===== config.mk =====
export PLATFORM = asap7
export DESIGN_NAME = dmem_arbiter_flat
export DESIGN_NICKNAME = d
export VERILOG_FILES = /design/src/rtl/dmem_arbiter_if.sv /design/src/rtl/dmem_arbiter.sv /design/src/flat_wrapper.sv
export SDC_FILE = /design/constraint.sdc
export NUM_CORES = 1
export LEC_CHECK = 0
export BUFFER_PORTS_ARGS = -buffer_cell BUFx4_ASAP7_75t_R
export CAP_MARGIN = 0
export CORE_MARGIN = 1
export CORE_UTILIZATION = 37
export CORNER = BC
export DETAILED_ROUTE_END_ITERATION = 8
export GPL_ROUTABILITY_DRIVEN = 0
export GPL_TIMING_DRIVEN = 0
export PLACE_DENSITY = 0.85
export SETUP_SLACK_MARGIN = 15.0
export SLEW_MARGIN = 15
export SYNTH_ARGS = -nofsm -noshare
export SYNTH_HDL_FRONTEND = slang
export SYNTH_SLANG_ARGS = --single-unit
export TNS_END_PERCENT = 100

===== constraint.sdc =====
# times in ps, capacitances in fF
create_clock -name clk -period 430 [get_ports clk]
set_input_delay 0 -clock clk [delete_from_list [all_inputs] [get_ports clk]]
set_output_delay 0 -clock clk [all_outputs]
set_load 10 [all_outputs]

===== src/rtl/dmem_arbiter_if.sv =====
// Signal bundle between the two data-memory masters, the arbiter and the data SRAM.
interface dmem_arbiter_if #(
  parameter int AW = 8,
  parameter int DW = 16
);
  logic          m0_req;
  logic          m0_we;
  logic          m0_lock;
  logic [AW-1:0] m0_addr;
  logic [DW-1:0] m0_wdata;
  logic          m0_gnt;
  logic          m0_rvalid;
  logic [DW-1:0] m0_rdata;

  logic          m1_req;
  logic          m1_we;
  logic          m1_lock;
  logic [AW-1:0] m1_addr;
  logic [DW-1:0] m1_wdata;
  logic          m1_gnt;
  logic          m1_rvalid;
  logic [DW-1:0] m1_rdata;

  logic          mem_en;
  logic          mem_we;
  logic [AW-1:0] mem_addr;
  logic [DW-1:0] mem_wdata;
  logic [DW-1:0] mem_rdata;

  modport slave (
    input  m0_req, m0_we, m0_lock, m0_addr, m0_wdata,
    output m0_gnt, m0_rvalid, m0_rdata,
    input  m1_req, m1_we, m1_lock, m1_addr, m1_wdata,
    output m1_gnt, m1_rvalid, m1_rdata,
    output mem_en, mem_we, mem_addr, mem_wdata,
    input  mem_rdata
  );

  modport master (
    output m0_req, m0_we, m0_lock, m0_addr, m0_wdata,
    input  m0_gnt, m0_rvalid, m0_rdata,
    output m1_req, m1_we, m1_lock, m1_addr, m1_wdata,
    input  m1_gnt, m1_rvalid, m1_rdata,
    input  mem_en, mem_we, mem_addr, mem_wdata,
    output mem_rdata
  );
endinterface


===== src/rtl/dmem_arbiter.sv =====
// Two-master data-memory arbiter: round-robin with a bounded lock, same-cycle grant,
// fixed one-cycle read return steered back to the master that issued the read.
module dmem_arbiter #(
  parameter int AW       = 8,
  parameter int DW       = 16,
  parameter int MAX_LOCK = 4
) (
  input  logic            clk,
  input  logic            rst_n,
  dmem_arbiter_if.slave   bus
);
  localparam logic [3:0] MAX_LOCK_C = 4'(MAX_LOCK);

  typedef enum logic [1:0] {
    OWN_NONE = 2'd0,
    OWN_M0   = 2'd1,
    OWN_M1   = 2'd2
  } owner_e;

  owner_e        owner_q, owner_d;
  logic          lock_q, lock_d;
  logic [3:0]    cnt_q, cnt_d;
  logic          last_q, last_d;
  logic [1:0]    rd_pend_q, rd_pend_d;

  logic          hold0_s, hold1_s;
  logic [1:0]    gnt_s;
  logic          mem_we_s;
  logic [AW-1:0] mem_addr_s;
  logic [DW-1:0] mem_wdata_s;

  // Grant decision: a live lock wins first, then a lone requester, then round-robin
  always_comb begin
    gnt_s   = 2'b00;
    hold0_s = (owner_q == OWN_M0) && lock_q && bus.m0_req &&
              ((cnt_q < MAX_LOCK_C) || !bus.m1_req);
    hold1_s = (owner_q == OWN_M1) && lock_q && bus.m1_req &&
              ((cnt_q < MAX_LOCK_C) || !bus.m0_req);
    if (hold0_s) begin
      gnt_s = 2'b01;
    end else if (hold1_s) begin
      gnt_s = 2'b10;
    end else if (bus.m0_req && bus.m1_req) begin
      gnt_s = last_q ? 2'b01 : 2'b10;
    end else begin
      gnt_s = {bus.m1_req, bus.m0_req};
    end
  end

  // Steer the winner onto the memory port; idle port is driven to zero
  always_comb begin
    mem_we_s    = 1'b0;
    mem_addr_s  = {AW{1'b0}};
    mem_wdata_s = {DW{1'b0}};
    if (gnt_s[0]) begin
      mem_we_s    = bus.m0_we;
      mem_addr_s  = bus.m0_addr;
      mem_wdata_s = bus.m0_wdata;
    end else if (gnt_s[1]) begin
      mem_we_s    = bus.m1_we;
      mem_addr_s  = bus.m1_addr;
      mem_wdata_s = bus.m1_wdata;
    end else begin
      mem_we_s    = 1'b0;
      mem_addr_s  = {AW{1'b0}};
      mem_wdata_s = {DW{1'b0}};
    end
  end

  // Next ownership, lock count and read-pending state
  always_comb begin
    owner_d   = OWN_NONE;
    lock_d    = 1'b0;
    cnt_d     = 4'd0;
    last_d    = last_q;
    rd_pend_d = gnt_s & {~bus.m1_we, ~bus.m0_we};
    if (gnt_s != 2'b00) begin
      last_d  = gnt_s[1];
      owner_d = gnt_s[1] ? OWN_M1 : OWN_M0;
      lock_d  = gnt_s[1] ? bus.m1_lock : bus.m0_lock;
      // The count only grows while the same master keeps a lock it asked for
      if ((owner_d == owner_q) && lock_q) begin
        cnt_d = (cnt_q >= MAX_LOCK_C) ? MAX_LOCK_C : cnt_q + 4'd1;
      end else begin
        cnt_d = 4'd1;
      end
    end else begin
      owner_d = OWN_NONE;
      lock_d  = 1'b0;
      cnt_d   = 4'd0;
    end
  end

  // State registers; reset discards any read still in flight
  always_ff @(posedge clk or negedge rst_n) begin
    if (!rst_n) begin
      owner_q   <= OWN_NONE;
      lock_q    <= 1'b0;
      cnt_q     <= 4'd0;
      last_q    <= 1'b1;
      rd_pend_q <= 2'b00;
    end else begin
      owner_q   <= owner_d;
      lock_q    <= lock_d;
      cnt_q     <= cnt_d;
      last_q    <= last_d;
      rd_pend_q <= rd_pend_d;
    end
  end

  assign bus.m0_gnt    = gnt_s[0];
  assign bus.m1_gnt    = gnt_s[1];
  assign bus.mem_en    = |gnt_s;
  assign bus.mem_we    = mem_we_s;
  assign bus.mem_addr  = mem_addr_s;
  assign bus.mem_wdata = mem_wdata_s;

  assign bus.m0_rvalid = rd_pend_q[0];
  assign bus.m1_rvalid = rd_pend_q[1];
  assign bus.m0_rdata  = rd_pend_q[0] ? bus.mem_rdata : {DW{1'b0}};
  assign bus.m1_rdata  = rd_pend_q[1] ? bus.mem_rdata : {DW{1'b0}};
endmodule


===== src/flat_wrapper.sv =====
// flat-port wrapper written by rule: the top's interface ports become plain ports
module dmem_arbiter_flat 
#(
  parameter int AW       = 8,
  parameter int DW       = 16,
  parameter int MAX_LOCK = 4
)
  (clk, rst_n, bus_m0_req, bus_m0_we, bus_m0_lock, bus_m0_addr, bus_m0_wdata, bus_m0_gnt, bus_m0_rvalid, bus_m0_rdata, bus_m1_req, bus_m1_we, bus_m1_lock, bus_m1_addr, bus_m1_wdata, bus_m1_gnt, bus_m1_rvalid, bus_m1_rdata, bus_mem_en, bus_mem_we, bus_mem_addr, bus_mem_wdata, bus_mem_rdata);
  dmem_arbiter_if #(.AW(AW), .DW(DW)) bus_i ();
  input  logic clk;
  input  logic rst_n;
  input wire logic [$bits(bus_i.m0_req)-1:0] bus_m0_req;
  input wire logic [$bits(bus_i.m0_we)-1:0] bus_m0_we;
  input wire logic [$bits(bus_i.m0_lock)-1:0] bus_m0_lock;
  input wire logic [$bits(bus_i.m0_addr)-1:0] bus_m0_addr;
  input wire logic [$bits(bus_i.m0_wdata)-1:0] bus_m0_wdata;
  output wire logic [$bits(bus_i.m0_gnt)-1:0] bus_m0_gnt;
  output wire logic [$bits(bus_i.m0_rvalid)-1:0] bus_m0_rvalid;
  output wire logic [$bits(bus_i.m0_rdata)-1:0] bus_m0_rdata;
  input wire logic [$bits(bus_i.m1_req)-1:0] bus_m1_req;
  input wire logic [$bits(bus_i.m1_we)-1:0] bus_m1_we;
  input wire logic [$bits(bus_i.m1_lock)-1:0] bus_m1_lock;
  input wire logic [$bits(bus_i.m1_addr)-1:0] bus_m1_addr;
  input wire logic [$bits(bus_i.m1_wdata)-1:0] bus_m1_wdata;
  output wire logic [$bits(bus_i.m1_gnt)-1:0] bus_m1_gnt;
  output wire logic [$bits(bus_i.m1_rvalid)-1:0] bus_m1_rvalid;
  output wire logic [$bits(bus_i.m1_rdata)-1:0] bus_m1_rdata;
  output wire logic [$bits(bus_i.mem_en)-1:0] bus_mem_en;
  output wire logic [$bits(bus_i.mem_we)-1:0] bus_mem_we;
  output wire logic [$bits(bus_i.mem_addr)-1:0] bus_mem_addr;
  output wire logic [$bits(bus_i.mem_wdata)-1:0] bus_mem_wdata;
  input wire logic [$bits(bus_i.mem_rdata)-1:0] bus_mem_rdata;
  assign bus_i.m0_req = bus_m0_req;
  assign bus_i.m0_we = bus_m0_we;
  assign bus_i.m0_lock = bus_m0_lock;
  assign bus_i.m0_addr = bus_m0_addr;
  assign bus_i.m0_wdata = bus_m0_wdata;
  assign bus_m0_gnt = bus_i.m0_gnt;
  assign bus_m0_rvalid = bus_i.m0_rvalid;
  assign bus_m0_rdata = bus_i.m0_rdata;
  assign bus_i.m1_req = bus_m1_req;
  assign bus_i.m1_we = bus_m1_we;
  assign bus_i.m1_lock = bus_m1_lock;
  assign bus_i.m1_addr = bus_m1_addr;
  assign bus_i.m1_wdata = bus_m1_wdata;
  assign bus_m1_gnt = bus_i.m1_gnt;
  assign bus_m1_rvalid = bus_i.m1_rvalid;
  assign bus_m1_rdata = bus_i.m1_rdata;
  assign bus_mem_en = bus_i.mem_en;
  assign bus_mem_we = bus_i.mem_we;
  assign bus_mem_addr = bus_i.mem_addr;
  assign bus_mem_wdata = bus_i.mem_wdata;
  assign bus_i.mem_rdata = bus_mem_rdata;
  dmem_arbiter #(.AW(AW), .DW(DW), .MAX_LOCK(MAX_LOCK)) u_core (.clk(clk), .rst_n(rst_n), .bus(bus_i));
endmodule

==> impl_metrics.tcl, run 1 <==
set metrics [dict create \
    final_critical_path_share_of_the_clock_period 0.5764 \
    cts.sinks 9 \
    maximum_number_of_pins_on_one_net_before_global_route_repair 12 \
    mappedNetlistArea_sq_um 13.21 \
    drive_above_1_share 0.7406 \
    num_antenna_cells 0 \
    place_hpwl_microns 483.1 \
    clockBufferDepth 2 \
    grt_pass1_wl_microns 828 \
    drv.max_cap_violation_count 0 \
    cts_post_setup_buffers_inserted 0 \
    first_iter_violations 47 \
    global_route.usage.total 0.1058 \
    cts.root.buffer_cell "BUFx2_ASAP7_75t_R" \
    die_h_microns 7.975 \
    crit_path_end_kind "output pin" \
    leakagePower_nw 18.64 \
    status "finished, final reports clean" \
    post_synth.cell_area_avg_sq_um 0.1179 \
    hold_path_class "in2reg" \
    num_vias 1842 \
    syn_to_final_growth_pct 121.9 \
    fin_util 0.8701 \
    setup_viol_count_final 0 \
    overflow 0 \
    timing.max_slew.rel_slack 0.8639 \
    layout_commonest_cell "BUFx4_ASAP7_75t_R" \
    layout.nets 339 \
    num-fill-cells 155 \
    power_density_nw_per_um2 7134 \
    timing.fmax_mhz 4035 \
    number_of_storage_elements_in_the_synthesis_netlist 9 \
    drt_drc_violations_left 0 \
    synth_compound_area_frac 0.3267 \
    critical_path_peak_fanout 10 \
    setup.worst_path.class "reg2out" \
    num_io_pins 134 \
    holdBufCountCts 9 \
    drt-wirelength-per-cell_microns 1.753 \
    critPathRequiredTime_ps 430 \
    drt-pass1-iter-count 4 \
    period_minus_slack_ps 247.9 \
    fin_tns_setup_ps 0 \
    synth-xor-area-share 0.01214 \
    post_cts.resized_instances 0 \
    tightestPinTransition_ps 43.55 \
    clock_tree.htree_level_count 1 \
    synth.lib_cells_used.distinct 24 \
    post_drt_via_cell_ratio 5.981 \
    initial_utilization 0.3922 \
    worstSkewPairLatency_ps 28 \
    startpoint_type "flop" \
    die_w_microns 7.975 \
    crit_arrival_ps 248 \
    synthSimpleGateAreaFrac 0.2903 \
    combinational_family_with_the_most_area_after_synthesis "compound AO/OA/AOI/OAI gates" \
    worst_case_clock_skew_ps 1.769 \
    routed_wl_microns 540 \
    fp.dieArea_sq_um 63.60 \
    ir_worst_vdd_mv 2.534 \
    setup_repair_after_global_routing_missed_its_margin "false" \
    design.core.area_sq_um 33.68 \
    finalHoldViolCount 0 \
    io_buffer_count 133 \
    synth.yosys.seq_area_share 0.2583 \
    most_frequent_cells_in_the_layout "BUFx4_ASAP7_75t_R, AND2x2_ASAP7_75t_R, AO32x1_ASAP7_75t_R" \
    detail-route-antenna-nets 0 \
    tritoncts "done" \
    cts-buffers-inserted 3 \
    path_clk_slew_ps 13 \
    post_synthesis_adder_cell_area_fraction 0 \
    placementRows 21 \
    first_global_vias 1789 \
    finalMaxSlewViolations 0 \
    yosysWarningCount 1 \
    synthesis.instances 112 \
]
-- through the flow --
stage	area, sq um	worst slack (ps)	power (mW)	hold WS, ps	std cells
after floorplan	13.56	228.0	0.1261	-25.79	120
after global placement	28.36	218.0	0.1846	5.546	295
after detailed placement	28.36	216.5	0.1852	5.462	295
after CTS	29.31	183.4	0.2098	1.948	308
after global routing	29.31	174.6	0.2144	1.370	308
final	29.31	182.1	0.2091	2.091	308
-- critical path, cell delays in order, from the launching register on --
cell	delay [ps]
DFFASRHQNx1_ASAP7_75t_R	51
INVx2_ASAP7_75t_R	11
AND4x1_ASAP7_75t_R	27
AO21x1_ASAP7_75t_R	17
BUFx6f_ASAP7_75t_R	16
AOI21x1_ASAP7_75t_R	19
BUFx3_ASAP7_75t_R	25
AO32x1_ASAP7_75t_R	24
BUFx4_ASAP7_75t_R	26
-- power breakdown --
part,switching (mW),leakage (nW),internal [mW]
sequential,0.00269,1.00,0.0267
clock,0.0103,0.174,0.0123
combinational,0.0895,17.5,0.0676
total,0.102,18.6,0.107
-- layout make-up --
class	count	area, sq um	share of cell area
flip-flops and latches	9	3.412	0.1164
well taps	42	1.225	0.04179
tie cells	9	0.3937	0.01343
inverters	10	0.4811	0.01642
multi-input cells	81	8.311	0.2836
clock buffers	4	0.2916	0.009950
repair buffers	142	14.23	0.4856
plain buffers	11	0.9623	0.03284
-- flip-flops by register name, indices dropped and copies added (netlist names) --
| signal | count |
|---|---|
| u_core.lock_q | 1 |
| u_core.rd_pend_q | 2 |
| u_core.cnt_q | 3 |
| u_core.owner_q | 2 |
| u_core.last_q | 1 |
-- kinds of logic after synthesis --
group	count (synthesis)
AND/OR/NAND/NOR	43
AO/OA/AOI/OAI	37
buffers and inverters	21
flip-flops	9
XOR/XNOR	1
other	1
-- per-layer routing --
layer / global-route usage / routed length (microns) / up-vias
M7: 0 / 0 / -
M6: 0 / 0 / 0
M5: 0.02945 / 30 / 0
M4: 0.1100 / 123 / 49
M3: 0.1888 / 221 / 189
M2: 0.2001 / 165 / 892
M1: - / - / 712
-- path summary, 6_finish.rpt --
kind                       cells after the start  slack (ps)                   to       startpoint
setup / recovery                               8         182      bus_mem_addr[4]    u_core.lock_q
min in group asynchronous                      4           8      u_core.cnt_q[2]            rst_n
max in group asynchronous                      4         398        u_core.last_q            rst_n
setup reg to reg                               7         239  u_core.rd_pend_q[0]  u_core.cnt_q[2]
hold / removal                                 3           2        u_core.lock_q      bus_m0_lock
hold reg to reg                                1          38        u_core.last_q    u_core.last_q
-- Yosys cell counts, drive strengths merged --
cell       number  area, sq um
AND2           34        2.974
AO32           25        2.916
BUF            11       0.9623
INV            10       0.4811
DFFASRHQN       9        3.412
AO21            3       0.2624
AOI21           3       0.3499
AND4            2       0.2041
NAND2           2       0.1750
OA21            2       0.2041
OAI21           2       0.2333
AND3            1      0.08748
AND5            1       0.1166
AOI221          1       0.2041
AOI22           1       0.1458
NOR2            1      0.08748
OR2             1      0.08748
OR4             1       0.1021
TIEHI           1      0.04374
XOR2            1       0.1604
Power figures use the tool's default switching activity.
==> run 2: changes to the inputs <==
--- a/config.mk
+++ b/config.mk
@@ -8,12 +8,12 @@
 export BUFFER_PORTS_ARGS = -buffer_cell BUFx4_ASAP7_75t_R
 export CAP_MARGIN = 0
 export CORE_MARGIN = 1
-export CORE_UTILIZATION = 37
+export CORE_UTILIZATION = 31
 export CORNER = BC
 export DETAILED_ROUTE_END_ITERATION = 8
 export GPL_ROUTABILITY_DRIVEN = 0
 export GPL_TIMING_DRIVEN = 0
-export PLACE_DENSITY = 0.85
+export PLACE_DENSITY = 0.76
 export SETUP_SLACK_MARGIN = 15.0
 export SLEW_MARGIN = 15
 export SYNTH_ARGS = -nofsm -noshare
==> constraint.sdc (replaced) <==
# times in ps, capacitances in fF
create_clock -name clk -period 210 [get_ports clk]
set_input_delay 0 -clock clk [delete_from_list [all_inputs] [get_ports clk]]
set_output_delay 0 -clock clk [all_outputs]
set_load 10 [all_outputs]
==> impl_metrics.tcl, run 2 (synthesis results as in run 1) <==
set metrics [dict create \
    status "finished, violations left" \
    failed_checks "negative setup slack" \
    tritoncts "done" \
    final_critical_path_share_of_the_clock_period 1.079 \
    cts-buffers-inserted 3 \
    m3_wirelength_microns 232 \
    drt-wirelength-per-cell_microns 1.823 \
    cpMostUsedCell "BUFx6f_ASAP7_75t_R" \
    wl_m2_microns 179 \
    fin_worst_hold_slack_ps 2.481 \
    fp.dieArea_sq_um 72.71 \
    layout.nets 354 \
    detail-route-antenna-nets 0 \
    critical_path.cell_chain "INVx2 > AND4x1 > AO21x1 > BUFx6f > AOI21x1 > BUFx3 > AO32x2 > BUFx6f" \
    setup_repair_after_global_routing_missed_its_margin "true" \
    min_path_cells 4 \
    die_w_microns 8.527 \
    layout.area.seq_sq_um 3.412 \
    largest-register "u_core.cnt_q" \
    grt_pass1_wl_microns 910 \
    worstHoldEndpoint "u_core.rd_pend_q[0]" \
    syn_to_final_growth_pct 145.2 \
    hold_path_class "in2reg" \
    path_clk_slew_ps 14 \
    timing.rr.end "u_core.rd_pend_q[0]" \
    die_h_microns 8.527 \
    tightestPinTransition_ps 38.73 \
    maximum_number_of_pins_on_one_net_before_global_route_repair 11 \
    worst_case_clock_skew_ps 1.856 \
    num_io_pins 134 \
    ir_worst_vdd_mv 6.010 \
    worst_r2r_path_depth 9 \
    first_global_vias 1892 \
    drv.max_cap_violation_count 0 \
    overflow 0 \
    r2r-start "u_core.lock_q" \
    leakagePower_nw 21.93 \
    critPathSlowestCell "DFFASRHQNx1_ASAP7_75t_R" \
    critical_path_peak_fanout 6 \
    delay_of_the_slowest_critical_path_stage_ps 50 \
    num_antenna_cells 0 \
    drive_above_1_share 0.7900 \
    routed-wl-m4_microns 154 \
    timing.fmax_mhz 4411 \
    clock_tree.htree_level_count 1 \
    cts.root.buffer_cell "BUFx2_ASAP7_75t_R" \
    timing.critical_path.max_delay_family "buffers and inverters" \
    num-fill-cells 207 \
    largest_reg_flops 3 \
    first_iter_violations 32 \
    cts.sinks 9 \
    period_minus_slack_ps 226.7 \
    finalHoldViolCount 0 \
    global_route.usage.total 0.1017 \
    worstSkewPairLatency_ps 29 \
    multi_input_logic_area_sq_um 8.486 \
    worst_hold_startpoint "bus_m0_we" \
    critPathRequiredTime_ps 210 \
    setup.worst_path.class "reg2out" \
    place_hpwl_microns 484.8 \
    most_frequent_cells_in_the_layout "BUFx4_ASAP7_75t_R, AND2x2_ASAP7_75t_R, BUFx6f_ASAP7_75t_R" \
    power_density_nw_per_um2 15520 \
    drt-pass1-iter-count 2 \
    timing.max_slew.rel_slack 0.8790 \
    fin_tns_setup_ps -343.3 \
    routed_wl_microns 596 \
    design.core.area_sq_um 40.24 \
    initial_utilization 0.3282 \
    io_buffer_count 133 \
    crit_arrival_ps 227 \
    layout_commonest_cell "BUFx4_ASAP7_75t_R" \
    power_total_uw 502.5 \
    placementRows 23 \
    regToRegSetupSlack_ps 14 \
    finalMaxSlewViolations 0 \
    num_vias 1863 \
    post_drt_via_cell_ratio 5.697 \
    crit_buf_inv 4 \
    drt_drc_violations_left 0 \
    registers_with_the_most_flip_flops "u_core.cnt_q x3, u_core.owner_q x2, u_core.rd_pend_q x2" \
    clockBufferDepth 2 \
    crit_path_end_kind "output pin" \
    startpoint_type "flop" \
    setup_slack_of_the_critical_path_after_layout_ps -16.69 \
    setup_viol_count_final 25 \
]
-- run 2: worst max-delay path by stage --
stage / from / endpoint / slack, ps / cells past startpoint
5_1_grt: u_core.lock_q / bus_mem_wdata[9] / -22 / 8
2_1_floorplan: u_core.lock_q / bus_mem_addr[4] / 12 / 7
4_1_cts: u_core.lock_q / bus_mem_wdata[12] / -14 / 8
6_report: u_core.lock_q / bus_mem_wdata[9] / -17 / 8
3_3_place_gp: u_core.lock_q / bus_mem_wdata[3] / -3 / 8
3_5_place_dp: u_core.lock_q / bus_mem_addr[5] / -2 / 8
-- run 2: where the power goes --
group	switching, mW	leakage (nW)	internal [mW]
registers	0.00509	1.00	0.0546
clock network	0.0244	0.359	0.0510
logic	0.195	20.6	0.172
total	0.225	21.9	0.278
-- run 2: worst reg2reg max path, delay by kind of cell (launching register included) --
family          cells  stage delay [ps]
simple gates        2               27
buf+inv             5               69
flops               1               50
compound gates      2               38
-- run 2: what timing repair did --
item / 4_1_cts / 5_1_grt
setup endpoints to repair: 27 / 28
setup buffers: 10 / 2
pin swaps: 5 / 1
resized for setup: 58 / 6
hold endpoints to repair: 13 / 1
hold buffers: 9 / 1
gates cloned: 2 / 0
-- run 2: cell type report --
cell class,count,share of cell area
inverters,10,0.01531
plain buffers,11,0.03197
multi-input cells,81,0.2620
repair buffers,157,0.5178
clock buffers,4,0.01396
well taps,46,0.04142
flip-flops and latches,9,0.1054
tie cells,9,0.01216
-- run 2: routing by layer --
| metal | up-vias | GRT usage | part of all wire |
|---|---|---|---|
| M4 | 40 | 0.1182 | 0.26 |
| M6 | 0 | 0 | 0 |
| M2 | 885 | 0.1880 | 0.30 |
| M5 | 0 | 0.02790 | 0.050 |
| M7 | - | 0 | 0 |
| M1 | 742 | - | - |
| M3 | 196 | 0.1735 | 0.39 |
-- run 2: per-stage QoR --
stage,util,instances,area (sq um),setup WS (ps)
after floorplan,-,120,13.68,11.99
after global placement,0.7105,299,28.59,-2.991
after detailed placement,0.7105,299,28.59,-2.487
after CTS,0.7946,324,31.97,-14.18
after global routing,0.8047,327,32.38,-22.04
final,0.8047,327,32.38,-16.69
==> run 3: changes to the inputs <==
--- a/config.mk
+++ b/config.mk
@@ -5,15 +5,15 @@
 export SDC_FILE = /design/constraint.sdc
 export NUM_CORES = 1
 export LEC_CHECK = 0
-export BUFFER_PORTS_ARGS = -buffer_cell BUFx4_ASAP7_75t_R
 export CAP_MARGIN = 0
 export CORE_MARGIN = 1
-export CORE_UTILIZATION = 31
+export CORE_UTILIZATION = 55
 export CORNER = BC
 export DETAILED_ROUTE_END_ITERATION = 8
+export DONT_BUFFER_PORTS = 1
 export GPL_ROUTABILITY_DRIVEN = 0
 export GPL_TIMING_DRIVEN = 0
-export PLACE_DENSITY = 0.76
+export PLACE_DENSITY = 0.73
 export SETUP_SLACK_MARGIN = 15.0
 export SLEW_MARGIN = 15
 export SYNTH_ARGS = -nofsm -noshare
==> impl_metrics.tcl, run 3 (synthesis results as in run 1) <==
set metrics [dict create \
    p_int_uw 153.9 \
    drv.max_cap_violation_count 0 \
    drt-wirelength-per-cell_microns 2.457 \
    drt-pass1-iter-count 4 \
    post_drt_via_cell_ratio 7.492 \
    routed-wl-m4_microns 115 \
    timing.fmax_mhz 4457 \
    die_w_microns 6.900 \
    cts-buffers-inserted 3 \
    num-fill-cells 83 \
    worstSkewPairLatency_ps 29 \
    setup_slack_of_the_critical_path_after_layout_ps -14.38 \
    setup.worst_path.class "reg2out" \
    critical_path_peak_fanout 7 \
    overflow 0 \
    final_critical_path_share_of_the_clock_period 1.068 \
    path_clk_slew_ps 14 \
    tritoncts "done" \
    critPathSlowestCell "DFFASRHQNx1_ASAP7_75t_R" \
    finalMaxSlewViolations 0 \
    status "finished, violations left" \
    num_io_pins 134 \
    place_hpwl_microns 346.6 \
    worst_case_clock_skew_ps 1.626 \
    setup_repair_after_global_routing_missed_its_margin "true" \
    maximum_number_of_pins_on_one_net_before_global_route_repair 11 \
    num_vias 1491 \
    first_global_vias 1433 \
    layout.nets 238 \
    cts.sinks 9 \
    period_minus_slack_ps 224.4 \
    part_of_the_power_in_registers 0.168 \
    largest-register "u_core.cnt_q" \
    dpl-instance-area_sq_um 14.67 \
    detail-route-antenna-nets 0 \
    placementRows 17 \
    design.core.area_sq_um 22.31 \
    layout_commonest_cell "AND2x2_ASAP7_75t_R" \
    drive_above_1_share 0.7455 \
    regToRegSetupSlack_ps 0.6 \
    ir_worst_vdd_mv 7.856 \
    most_frequent_cells_in_the_layout "AND2x2_ASAP7_75t_R, BUFx2_ASAP7_75t_R, AO32x2_ASAP7_75t_R" \
    clock_tree.htree_level_count 1 \
    crit_arrival_ps 224 \
    dpl.cell_count 154 \
    critPathRequiredTime_ps 210 \
    registers_with_the_most_flip_flops "u_core.cnt_q x3, u_core.owner_q x2, u_core.rd_pend_q x2" \
    first_iter_violations 14 \
    clockBufferDepth 2 \
    finalHoldViolCount 0 \
    largest_reg_flops 3 \
    timing.max_slew.rel_slack 0.8308 \
    uppermost_signal_routing_layer_after_detailed_routing "M5" \
    finalNonFillerCells 199 \
    cts.root.buffer_cell "BUFx2_ASAP7_75t_R" \
    final_cell_area_sq_um 18.91 \
    critical_path.cell_chain "INVx1 > AND4x1 > AO21x1 > BUFx6f > AOI21x1 > BUFx6f > AO32x2" \
    clock_power_share 0.140 \
    m3_wirelength_microns 197 \
    pwr-share-comb 0.693 \
    setup_viol_count_final 25 \
    delay_of_the_slowest_critical_path_stage_ps 45 \
    cpMostUsedCell "BUFx6f_ASAP7_75t_R" \
    num_antenna_cells 0 \
    initial_utilization 0.5921 \
    power_switching_share 0.5699 \
    crit_path_end_kind "output pin" \
    die_h_microns 6.900 \
    wl_m2_microns 129 \
    grt_pass1_wl_microns 693 \
    failed_checks "negative setup slack" \
    netSwitchingPower_uw 203.9 \
    syn_to_final_growth_pct 43.16 \
    hold_path_class "in2reg" \
    drt_drc_violations_left 0 \
    global_route.usage.total 0.1119 \
    leakagePower_nw 11.40 \
    power_density_nw_per_um2 18920 \
    tightestPinTransition_ps 54.14 \
    routed_wl_microns 489 \
    fp.dieArea_sq_um 47.61 \
    startpoint_type "flop" \
    io_buffer_count 0 \
]
[run 3: cell types whose count changed in the layout (fill, tap and decap cells not counted), sizes merged]
cell   change
BUF      -117
AOI21      +1
[run 3: layer usage]
layer	vias up	global-route usage
M2	706	0.1879
M7	-	0
M5	0	0.05692
M3	208	0.1970
M4	65	0.1184
M6	0	0
M1	512	-
[run 3: worst max-delay path: cells and delay by family (launching register included)]
family	cells	cell delay, ps
compound gates	3	72
flops	1	45
simple gates	1	26
buf+inv	3	48
[run 3: power by group through the flow]
stage | clock (mW) | sequential, mW | combinational, mW
6_report | 0.0499 | 0.0600 | 0.248
5_1_grt | 0.0514 | 0.0603 | 0.252
3_3_place_gp | 0 | 0.0612 | 0.206
2_1_floorplan | 0 | 0.0608 | 0.200
4_1_cts | 0.0480 | 0.0597 | 0.238
3_5_place_dp | 0 | 0.0614 | 0.207
[run 3: layout make-up]
cell class / instances / area, sq um / share of cell area
Inverter: 10 / 0.5249 / 0.02776
Timing Repair Buffer: 41 / 3.455 / 0.1827
Tap cell: 34 / 0.9914 / 0.05243
Clock buffer: 4 / 0.2916 / 0.01542
Tie cell: 9 / 0.3937 / 0.02082
Sequential cell: 9 / 3.412 / 0.1804
Buffer: 10 / 0.9769 / 0.05166
Multi-Input combinational cell: 82 / 8.865 / 0.4688
[run 3: timing repair]
action	CTS	global route
setup endpoints to repair	28	27
hold buffers	19	1
cloned	3	0
setup buffers	11	8
resized for setup	25	8
hold endpoints to repair	13	1
pin swaps	22	11
[run 3: stage by stage]
step	TNS [ps]	total power, mW	hold WS [ps]	setup WS, ps	util
CTS	-193.9	0.3460	0.4120	-11.91	0.8085
global placement	0	0.2674	-24.36	2.339	0.6575
detailed placement	0	0.2684	-24.57	0.3735	0.6575
floorplan	0	0.2604	-25.79	11.99	-
finish	-296.2	0.3578	0.2898	-14.38	0.8477
global route	-418.7	0.3641	1.085	-20.00	0.8477
[run 3: final timing paths]
| check | depth (start not counted) | to | startpoint |
|---|---|---|---|
| max | 7 | bus_mem_wdata[12] | u_core.owner_q[1] |
| max reg2reg | 8 | u_core.cnt_q[1] | u_core.owner_q[1] |
| min in group asynchronous | 4 | u_core.owner_q[1] | rst_n |
| max in group asynchronous | 4 | u_core.last_q | rst_n |
| min | 4 | u_core.cnt_q[2] | bus_m1_req |
| min reg2reg | 1 | u_core.last_q | u_core.last_q |
